===== src/rtl/edge_detector_array.sv =====
// Multi-channel edge detector: per-channel synchronizer, programmable glitch filter,
// rising/falling pulses, and sticky write-1-to-clear pending flags ORed into one interrupt.
module edge_detector_array #(
    parameter int unsigned NUM_CH      = 8,
    parameter int unsigned SYNC_STAGES = 2,
    parameter int unsigned FILTER_W    = 4
) (
    input  logic                clk,
    input  logic                reset,
    input  logic [NUM_CH-1:0]   a_i,
    input  logic [FILTER_W-1:0] filter_len_i,
    input  logic [NUM_CH-1:0]   rise_en_i,
    input  logic [NUM_CH-1:0]   fall_en_i,
    input  logic [NUM_CH-1:0]   clr_i,
    output logic [NUM_CH-1:0]   level_o,
    output logic [NUM_CH-1:0]   rising_edge_o,
    output logic [NUM_CH-1:0]   falling_edge_o,
    output logic [NUM_CH-1:0]   pending_o,
    output logic                irq_o
);

    logic [SYNC_STAGES-1:0][NUM_CH-1:0] sync_q;
    logic [NUM_CH-1:0]                  sync_s;
    logic [NUM_CH-1:0]                  level_q, level_d;
    logic [NUM_CH-1:0]                  level_dly_q;
    logic [NUM_CH-1:0][FILTER_W-1:0]    cnt_q, cnt_d;
    logic [NUM_CH-1:0]                  pend_q, pend_d;

    assign sync_s = sync_q[SYNC_STAGES-1];

    // Filter: a new level must persist for filter_len_i+1 consecutive cycles.
    always_comb begin
        level_d = level_q;
        cnt_d   = cnt_q;
        for (int ch = 0; ch < int'(NUM_CH); ch++) begin
            if (sync_s[ch] == level_q[ch]) begin
                cnt_d[ch] = '0;
            end else if (cnt_q[ch] >= filter_len_i) begin
                level_d[ch] = sync_s[ch];
                cnt_d[ch]   = '0;
            end else begin
                cnt_d[ch] = cnt_q[ch] + FILTER_W'(1);
            end
        end
    end

    // Set has priority over a simultaneous clear.
    always_comb begin
        pend_d = (rising_edge_o & rise_en_i) | (falling_edge_o & fall_en_i)
               | (pend_q & ~clr_i);
    end

    always_ff @(posedge clk or posedge reset) begin
        if (reset) begin
            sync_q      <= '0;
            level_q     <= '0;
            level_dly_q <= '0;
            cnt_q       <= '0;
            pend_q      <= '0;
        end else begin
            sync_q      <= {sync_q[SYNC_STAGES-2:0], a_i};
            level_q     <= level_d;
            level_dly_q <= level_q;
            cnt_q       <= cnt_d;
            pend_q      <= pend_d;
        end
    end

    assign level_o        = level_q;
    assign rising_edge_o  = level_q & ~level_dly_q;
    assign falling_edge_o = ~level_q & level_dly_q;
    assign pending_o      = pend_q;
    assign irq_o          = |pend_q;

endmodule


===== config.mk =====
export PLATFORM = asap7
export DESIGN_NAME = edge_detector_array
export DESIGN_NICKNAME = d
export VERILOG_FILES = /design/src/rtl/edge_detector_array.sv
export SDC_FILE = /design/constraint.sdc
export NUM_CORES = 1
export LEC_CHECK = 0
export BUFFER_PORTS_ARGS = -buffer_cell BUFx4_ASAP7_75t_R
export CORE_MARGIN = 1.2
export CORE_UTILIZATION = 35
export CORNER = TC
export CTS_CLUSTER_SIZE = 25
export DETAILED_ROUTE_END_ITERATION = 10
export PLACE_DENSITY = 0.66
export SYNTH_ARGS = -nofsm -noshare
export SYNTH_HDL_FRONTEND = slang
export SYNTH_SLANG_ARGS = --single-unit

===== constraint.sdc =====
# times in ps, capacitances in fF
create_clock -name clk -period 300 [get_ports clk]
set_input_delay 60 -clock clk [delete_from_list [all_inputs] [get_ports clk]]
set_output_delay 60 -clock clk [all_outputs]
set_load 10 [all_outputs]

==> results of run 1 <==
per-stage QoR:
stage | power, mW | setup slack (ps) | hold slack (ps) | util | instances
after global routing | 1.38 | -3.40 | 15.4 | 0.466 | 556
after floorplan | 0.976 | 33.0 | 46.6 | - | 378
final | 1.34 | 7.73 | 20.3 | 0.466 | 556
after global placement | 1.12 | 48.9 | 46.7 | 0.447 | 531
after detailed placement | 1.13 | 45.5 | 47.0 | 0.447 | 531
after CTS | 1.34 | 4.05 | 1.91 | 0.461 | 547
cell type report:
type	count	area [um2]	area share
clock buffers	15	1.90	0.0283
clock inverters	1	0.0729	0.00109
inverters	35	1.56	0.0233
multi-input cells	193	22.3	0.333
flip-flops and latches	72	27.3	0.408
well taps	88	2.57	0.0384
tie cells	72	3.15	0.0471
repair buffers	80	8.06	0.121
cell usage in the layout (no fill, tap or decap), drive strengths merged, types with 9 or more instances in the layout:
cell	Yosys	layout
OA21	10	10
DFFASRHQN	72	72
OR3	13	13
AND2	37	37
BUF	6	95
TIEHI	1	72
AND3	22	22
INV	35	36
XOR2	25	25
NAND2	10	10
XNOR2	14	14
NOR2	9	9
state kept, by name (all words and copies together), names as in the netlist:
name         count
cnt_q           32
level_dly_q      8
level_o          8
pending_o        8
sync_q           8
sync_s           8
critical path: cells and delay by family, from the launching register on:
kind | cells | cell delay (ps)
AND/OR/NAND/NOR | 2 | 72
flip-flops | 1 | 63
buffers and inverters | 2 | 35
power groups by stage:
| stage | registers (mW) | clock network [mW] | logic, mW |
|---|---|---|---|
| after floorplan | 0.432 | 0 | 0.544 |
| after global placement | 0.445 | 0 | 0.679 |
| after detailed placement | 0.447 | 0 | 0.683 |
| after CTS | 0.439 | 0.216 | 0.686 |
| after global routing | 0.446 | 0.227 | 0.712 |
| final | 0.438 | 0.213 | 0.686 |
kinds of logic (layout without fill, tap and decap cells):
family | Yosys count | count (layout) | synth area share
DFF | 72 | 72 | 0.526
adders and majority gates | 3 | 3 | 0.00759
xor gates and xnor gates | 39 | 39 | 0.124
other | 1 | 72 | 0.000843
buffers and inverters | 41 | 131 | 0.0427
AOI/OAI and AO/OA | 42 | 42 | 0.101
and+or+nand+nor | 109 | 109 | 0.197
per-layer routing:
layer / up-vias / GRT usage / wire, um
M7: - / 0 / 0
M6: 0 / 0 / 0
M5: 0 / 0.0192 / 33
M4: 26 / 0.0223 / 88
M3: 151 / 0.0959 / 398
M2: 1850 / 0.119 / 357
M1: 1245 / - / -
worst paths after layout:
path / start / end / slack (ps) / depth (start not counted)
worst max register to register: cnt_q[28] / level_o[7] / 70 / 4
max in group asynchronous: reset / cnt_q[20] / 183 / 3
worst min register to register: sync_q[5] / sync_s[5] / 43 / 1
worst min-delay path: a_i[4] / sync_q[4] / 20 / 2
worst max-delay path: pending_o[6] / irq_o / 8 / 4
min in group asynchronous: reset / sync_s[4] / 23 / 2
what timing repair did:
action | 4_1_cts | 5_1_grt
resized for setup | 2 | 1
hold buffers | 0 | 8
endpoints found under the setup margin | 1 | 4
setup buffers | 0 | 1
hold endpoints to repair | 0 | 8
pin swaps | 2 | 0
==> summary.txt, run 1 <==
# setup viols final -> 0
Slew HR -> 0.682
fmax -> 3.42 GHz
vias in the first global route -> 3059
Global Route Usage Sum -> 0.0519
worst slew pin tran -> 102 ps
Logic pwr share -> 0.513
Post-synth top cells -> 72 x DFFASRHQNx1, 35 x INVx1, 34 x AND2x2, 24 x XOR2x2, 20 x AND3x1
drt total wl -> 877 um
remaining antenna violation count -> 0
Initial Util -> 0.361
ranking of synthesized cells by area -> DFFASRHQNx1 53%, XOR2x2 7.4%, AND2x2 5.7%
clock tree root driver cell -> BUFx4
final hold violation count -> 0
CTS Buffer Depth -> 2
CTS clk-pin slew, worst paths -> 22 ps
kind of critical path -> reg2out
Synth Flop Type -> DFFASRHQNx1
CP Cell Sequence -> AND4x1 -> AND5x1 -> INVx1 -> BUFx6f
total CTS buffers -> 9
core area -> 144 um2
share of cells above drive strength 1 -> 0.417
peak supply drop -> 4230 uV
Slew Viols, Final -> 0
largest area contributor in the netlist -> DFFASRHQNx1
Cell variety after synth -> 31
Cell Pwr Density -> 20000 nW/um2
fillers -> 716
critical path arrival -> 232 ps
clk sinks -> 72
part of the power in registers -> 0.328
period utilization -> 0.974
area grow syn2layout -> 29.0%
DR vias/cell -> 5.88
# H-tree levels -> 3
post-synth top area share -> 0.526
full die area -> 212 um2
floorplan row count -> 44
RSZ-0062 raised after global routing -> yes
P_int -> 0.768 mW
Setup TNS -> 0 ps
IO Count -> 71
Die Y -> 14.6 um
worst-path maximum fanout -> 2
Die W -> 14.6 um
Avg WL per Cell -> 1.58 um
Data required, critical path -> 240 ps
CP peak stage delay -> 63 ps
Fin Clk Skew -> 4.32 ps
Synth Instances -> 307
Final min period -> 292 ps
# diodes -> 0
DR iter-0 viols -> 134
async set-reset flop share out of synthesis -> 1.00
PortBufs -> 70
Hold Crit Class -> in2reg
status -> finished, final reports clean
Net Switching -> 0.569 mW
Remaining Overflow, GRT -> 0
Static Leakage -> 46.0 nW
worst skew pair latency -> 62 ps
Seq/Total Area, Yosys -> 0.526
largest net degree at the start of global routing -> 51
max cap viols -> 0
switching portion of total power -> 0.426
startpoint types -> flip-flop
post-route cell area -> 66.9 um2
most common cell in the synthesized netlist -> DFFASRHQNx1
Slowest-stage cell, CP -> DFFASRHQNx1
DRC Markers -> 0
CTS tree -> done
Mapped Area -> 51.9 um2
hpwl dp -> 646 um
Mapped Avg Cell Area -> 0.169 um2
routability congestion estimate -> 0.542
first-pass GRT wire length -> 1420 um
clock power share -> 0.159
Syn. warnings -> 1
Post-DP Area -> 64.2 um2
nets@finish -> 501
via count -> 3272
Worst setup EP type -> output port
TritonRoute pass-1 iters -> 4
Yosys reg bits -> 72
No activity file was read; power rests on OpenSTA's default activity.
==> inputs of run 2 (changes only) <==
CORE_UTILIZATION = 29   (was 35)
CTS_CLUSTER_DIAMETER = 25   (was unset)
PLACE_DENSITY = 0.59   (was 0.66)
==> run 2 against run 1 <==
Compared with the run above: die area rose by 17%; total power rose by 0.17%; sequential cell count stayed put; combinational power increased by 2%; utilization is 7.4 points lower; non-clock buffer count is 5 higher; critical path depth unchanged; global-route usage is 0.52 points lower; critical endpoint unchanged; highest routed layer unchanged.
==> summary.txt, run 2 (synthesis results as in run 1) <==
drt total wl -> 901 um (was 877 um)
final hold violation count -> 0 (unchanged)
startpoint types -> flip-flop (unchanged)
Initial Util -> 0.301 (was 0.361)
routability congestion estimate -> 0.529 (was 0.542)
CTS clk-pin slew, worst paths -> 22 ps (about the same)
kind of critical path -> reg2out (unchanged)
Hold Crit Class -> in2async (was in2reg)
nets@finish -> 506 (was 501)
core area -> 172 um2 (was 144 um2)
# diodes -> 0 (unchanged)
floorplan row count -> 48 (was 44)
IO Count -> 71 (unchanged)
RSZ-0062 raised after global routing -> yes (unchanged)
clk sinks -> 72 (unchanged)
Final min period -> 291 ps (was 292 ps)
CTS Buffer Depth -> 2 (unchanged)
max FFs per register -> 32 (unchanged)
Fin Clk Skew -> 3.93 ps (was 4.32 ps)
total CTS buffers -> 9 (unchanged)
largest net degree at the start of global routing -> 23 (was 51)
# H-tree levels -> 3 (unchanged)
CTS tree -> done (unchanged)
commonest non-fill, non-tap cell in the layout -> BUFx4 (unchanged)
Slew HR -> 0.754 (was 0.682)
hpwl dp -> 697 um (was 646 um)
first-pass GRT wire length -> 1480 um (was 1420 um)
worst slew pin tran -> 78.6 ps (was 102 ps)
Static Leakage -> 46.4 nW (was 46.0 nW)
PortBufs -> 70 (unchanged)
WHS -> 14.7 ps (was 20.3 ps)
# setup viols final -> 0 (unchanged)
commonest cells after routing, fill and taps aside -> 78 x BUFx4, 72 x DFFASRHQNx1, 72 x TIEHIx1, 34 x INVx1, 34 x AND2x2 (was 78 x BUFx4, 72 x DFFASRHQNx1, 72 x TIEHIx1, 34 x AND2x2, 33 x INVx1)
Remaining Overflow, GRT -> 0 (unchanged)
worst-path maximum fanout -> 2 (unchanged)
Setup TNS -> 0 ps (unchanged)
full die area -> 249 um2 (was 212 um2)
Data required, critical path -> 240 ps (about the same)
fmax -> 3.43 GHz (was 3.42 GHz)
DRC Markers -> 0 (unchanged)
Avg WL per Cell -> 1.59 um (was 1.58 um)
Slew Viols, Final -> 0 (unchanged)
Global Route Usage Sum -> 0.0467 (was 0.0519)
largest reg by FF count -> cnt_q (unchanged)
share of cells above drive strength 1 -> 0.419 (was 0.417)
area grow syn2layout -> 30.1% (was 29.0%)
clock tree root driver cell -> BUFx4 (unchanged)
critical path arrival -> 231 ps (was 232 ps)
DR vias/cell -> 5.69 (was 5.88)
max cap viols -> 0 (unchanged)
remaining antenna violation count -> 0 (unchanged)
TritonRoute pass-1 iters -> 3 (was 4)
Cell Pwr Density -> 19900 nW/um2 (was 20000 nW/um2)
worst skew pair latency -> 63 ps (was 62 ps)
status -> finished, final reports clean (unchanged)
DR iter-0 viols -> 100 (was 134)
via count -> 3234 (was 3272)
period utilization -> 0.971 (was 0.974)
vias in the first global route -> 3083 (was 3059)
Worst setup EP type -> output port (unchanged)
peak supply drop -> 3790 uV (was 4230 uV)
Die W -> 15.8 um (was 14.6 um)
Die Y -> 15.8 um (was 14.6 um)
run 2: cell count changes in the layout (fill, tap and decap cells not counted), sizes merged:
cell	previous run	this run
BUF	95	99
run 2: power breakdown:
group / leakage, nW / switching [mW] / internal [mW]
sequential: 12.1 / 0.0858 / 0.352
combinational: 31.9 / 0.390 / 0.306
clock: 2.38 / 0.0937 / 0.111
run 2: what timing repair did:
item | CTS | global route
hold buffers | 3 | 5
hold endpoints to repair | 3 | 5
pin swaps | 2 | 1
endpoints found under the setup margin | 1 | 5
setup buffers | 1 | 3
gates resized for setup | 2 | 0
run 2: final cells by class:
class	count	area (um2)
clock buffers	14	1.78
clock inverters	1	0.0729
fillers	824	105
inverters	35	1.55
multi-input cells	193	22.3
flip-flops and latches	72	27.3
well taps	96	2.80
tie cells	72	3.15
repair buffers	85	8.50
run 2: metrics by stage:
stage | total power [mW] | instance area (um2) | std cells | setup slack, ps | utilization
3_5_place_dp | 1.13 | 64.6 | 541 | 45.4 | 0.375
3_3_place_gp | 1.13 | 64.6 | 541 | 48.5 | 0.375
4_1_cts | 1.34 | 66.8 | 560 | 2.17 | 0.388
2_1_floorplan | 0.976 | 55.0 | 378 | 33.0 | -
6_report | 1.34 | 67.4 | 568 | 8.68 | 0.392
5_1_grt | 1.39 | 67.4 | 568 | -4.17 | 0.392
run 2: path summary, 6_finish.rpt:
path	from	endpoint	slack, ps	cells after the start
worst max-delay path	pending_o[5]	irq_o	9	4
worst min-delay path	reset	pending_o[7]	15	2
worst max register to register	cnt_q[12]	cnt_q[15]	69	4
min in group clk	a_i[0]	sync_q[0]	20	2
worst min register to register	sync_q[3]	sync_s[3]	45	1
max in group asynchronous	reset	level_dly_q[3]	209	3
run 2: worst max-delay path: stages (launching register included):
cell         delay, ps
DFFASRHQNx1         63
AND4x1              34
AND5x1              37
INVx1               11
BUFx6f              23
run 2: routing by layer:
metal / routed length, um / track usage / part of all wire
M7: 0 / 0 / 0
M6: 0 / 0 / 0
M5: 36 / 0.0224 / 0.040
M4: 85 / 0.0177 / 0.094
M3: 389 / 0.0813 / 0.43
M2: 390 / 0.110 / 0.43
==> inputs of run 3 (changes only) <==
ABC_AREA = 1   (was unset)
CAP_MARGIN = 20   (was unset)
PLACE_DENSITY = 0.58   (was 0.59)
==> run 3 against run 2 <==
Compared with the run above: clock power increased by 4%; sequential cell count unchanged; routed wire length increased by 24%; combinational power increased by 15%; via count increased by 26%; hold slack improved by 4.4 ps; fmax increased by 1.5%; count of clock-buffer cells in the layout unchanged; synthesized cell count increased by 57%; first-iteration DRC count decreased by 51%; largest cell class is now multi-input gates; largest power group unchanged.
==> summary.txt, run 3 <==
status -> finished, final reports clean (unchanged)
drt total wl -> 1110 um (was 901 um)
critical path arrival -> 227 ps (was 231 ps)
TritonRoute pass-1 iters -> 2 (was 3)
Worst Hold Depth -> 2
placed cells -> 718 (was 541)
Hold Crit Class -> in2reg (was in2async)
Die Y -> 17.8 um (was 15.8 um)
final hold violation count -> 0 (unchanged)
Remaining Overflow, GRT -> 0 (unchanged)
FF-to-FF Start -> cnt_q[10] (was cnt_q[12])
worst slack at placement -> 37.5 ps (was 45.4 ps)
most common cell in the synthesized netlist -> INVx1 (was DFFASRHQNx1)
M3 wire length -> 520 um (was 389 um)
total power -> 1.46 mW (was 1.34 mW)
R2R setup slack -> 78 ps (was 69 ps)
# diodes -> 0 (unchanged)
remaining antenna violation count -> 0 (unchanged)
Seq/Total Area, Yosys -> 0.394 (was 0.526)
Finished Core Util -> 0.359 (was 0.392)
Syn. warnings -> 1 (unchanged)
PortBufs -> 70 (unchanged)
max FFs per register -> 32 (unchanged)
Synth Flop Type -> DFFASRHQNx1 (unchanged)
# setup viols final -> 0 (unchanged)
Fin Clk Skew -> 3.14 ps (was 3.93 ps)
Reg2Reg Depth -> 5 (was 4)
WL M4 -> 79 um (was 85 um)
clock tree root driver cell -> BUFx4 (unchanged)
worst skew pair latency -> 63 ps (about the same)
worst slew pin tran -> 136 ps (was 78.6 ps)
first-pass GRT wire length -> 1900 um (was 1480 um)
Yosys reg bits -> 72 (unchanged)
Post-synth top cells -> 78 x INVx1, 72 x DFFASRHQNx1, 56 x NOR2x1, 50 x NAND2x1 (was 72 x DFFASRHQNx1, 35 x INVx1, 34 x AND2x2, 24 x XOR2x2, 20 x AND3x1)
kind of critical path -> reg2out (unchanged)
DR vias/cell -> 5.47 (was 5.69)
post-synth top area share -> 0.394 (was 0.526)
Slew Viols, Final -> 0 (unchanged)
Worst setup EP type -> output port (unchanged)
largest reg by FF count -> cnt_q (unchanged)
wire length on M2 -> 468 um (was 390 um)
commonest non-fill, non-tap cell in the layout -> BUFx4 (unchanged)
CTS tree -> done (unchanged)
worst-path maximum fanout -> 3 (was 2)
startpoint types -> flip-flop (unchanged)
Avg WL per Cell -> 1.49 um (was 1.59 um)
WHS Endpoint -> sync_q[7]
Mapped Avg Cell Area -> 0.144 um2 (was 0.169 um2)
peak supply drop -> 4950 uV (was 3790 uV)
HP Start -> a_i[7]
nets@finish -> 668 (was 506)
CTS clk-pin slew, worst paths -> 23 ps (was 22 ps)
Global Route Usage Sum -> 0.0450 (was 0.0467)
Final min period -> 287 ps (was 291 ps)
async set-reset flop share out of synthesis -> 1.00 (unchanged)
RSZ-0062 raised after global routing -> no (was yes)
largest net degree at the start of global routing -> 73 (was 23)
full die area -> 318 um2 (was 249 um2)
Data required, critical path -> 240 ps (about the same)
CTS Buffer Depth -> 2 (unchanged)
ranking of synthesized cells by area -> DFFASRHQNx1 39%, XNOR2x2 7.4%, NOR2x1 7.1% (was DFFASRHQNx1 53%, XOR2x2 7.4%, AND2x2 5.7%)
fmax -> 3.48 GHz (was 3.43 GHz)
Setup TNS -> 0 ps (unchanged)
Die W -> 17.8 um (was 15.8 um)
total CTS buffers -> 9 (unchanged)
IO Count -> 71 (unchanged)
WHS -> 19.1 ps (was 14.7 ps)
clk sinks -> 72 (unchanged)
# H-tree levels -> 3 (unchanged)
Synth Instances -> 481 (was 307)
core area -> 233 um2 (was 172 um2)
Post-DP Area -> 80.5 um2 (was 64.6 um2)
via count -> 4080 (was 3234)
share of cells above drive strength 1 -> 0.312 (was 0.419)
commonest cells after routing, fill and taps aside -> 79 x BUFx4, 77 x INVx1, 72 x DFFASRHQNx1, 72 x TIEHIx1, 56 x NOR2x1 (was 78 x BUFx4, 72 x DFFASRHQNx1, 72 x TIEHIx1, 34 x INVx1, 34 x AND2x2)
routability congestion estimate -> 0.545 (was 0.529)
floorplan row count -> 56 (was 48)
worst r2r dst -> level_o[2] (was cnt_q[15])
hpwl dp -> 847 um (was 697 um)
Cell Pwr Density -> 17400 nW/um2 (was 19900 nW/um2)
vias in the first global route -> 4038 (was 3083)
Cell variety after synth -> 24 (was 31)
Static Leakage -> 56.9 nW (was 46.4 nW)
Mapped Area -> 69.2 um2 (was 51.9 um2)
largest area contributor in the netlist -> DFFASRHQNx1 (unchanged)
Initial Util -> 0.297 (was 0.301)
DRC Markers -> 0 (unchanged)
DR iter-0 viols -> 49 (was 100)
PnR worst setup slack -> 12.9 ps (was 8.68 ps)
max cap viols -> 0 (unchanged)
area grow syn2layout -> 20.7% (was 30.1%)
period utilization -> 0.957 (was 0.971)
Slew HR -> 0.575 (was 0.754)
Finished Layout Cells -> 746 (was 568)
post-route cell area -> 83.5 um2 (was 67.4 um2)
[run 3: changes by cell type in the layout (fill, tap and decap cells not counted), moves of 16 or more]
cell / change
AOI21x1: +17
INVx1: +43
NAND2x1: +40
NOR2x1: +47
NOR3x1: +16
OAI21x1: +24
XNOR2x2: +30
[run 3: timing repair]
action / 4_1_cts / 5_1_grt
setup buffers: 0 / 5
hold buffers: 8 / 0
resized for setup: 0 / 1
hold endpoints to repair: 8 / 0
endpoints found under the setup margin: 0 / 1
[run 3: critical path, cell delays in order (launching register included)]
cell and delay (ps):
DFFASRHQNx1 69, AND4x2 46, NAND2x1 10, BUFx4 36
[run 3: worst max-delay path by stage]
stage,startpoint,endpoint,depth (start not counted)
after floorplan,level_o[0],falling_edge_o[0],2
after global placement,filter_len_i[3],level_o[5],7
after detailed placement,filter_len_i[3],level_o[5],7
after CTS,pending_o[3],irq_o,3
after global routing,pending_o[2],irq_o,3
final,pending_o[2],irq_o,3
[run 3: per-layer routing]
| metal | GRT usage | vias to the layer above | share of wire |
|---|---|---|---|
| M5 | 0.0188 | 0 | 0.040 |
| M4 | 0.0186 | 34 | 0.071 |
| M7 | 0 | - | 0 |
| M6 | 0 | 0 | 0 |
| M2 | 0.101 | 2254 | 0.42 |
| M1 | - | 1665 | - |
| M3 | 0.0843 | 127 | 0.47 |
[run 3: area by class of cell]
cell class / instances / area, um2
clock inverters: 1 / 0.0729
clock buffers: 14 / 1.85
flip-flops and latches: 72 / 27.3
tie cells: 72 / 3.15
repair buffers: 86 / 8.60
multi-input cells: 307 / 35.6
inverters: 82 / 3.67
fillers: 1111 / 149
well taps: 112 / 3.27
[run 3: kinds of logic after synthesis]
| group | count (synthesis) | synth area share |
|---|---|---|
| xor gates and xnor gates | 56 | 0.132 |
| buffers and inverters | 101 | 0.0908 |
| and+or+nand+nor | 187 | 0.271 |
| other | 1 | 0.000632 |
| AOI/OAI and AO/OA | 64 | 0.111 |
| DFF | 72 | 0.394 |
[run 3: power breakdown]
group          leakage (nW)  internal [mW]  switching (mW)  total (mW)
logic                  42.7          0.320           0.481       0.801
registers              11.7          0.342          0.0999       0.442
clock network          2.48          0.116          0.0983       0.214
total                  56.9          0.778           0.679        1.46
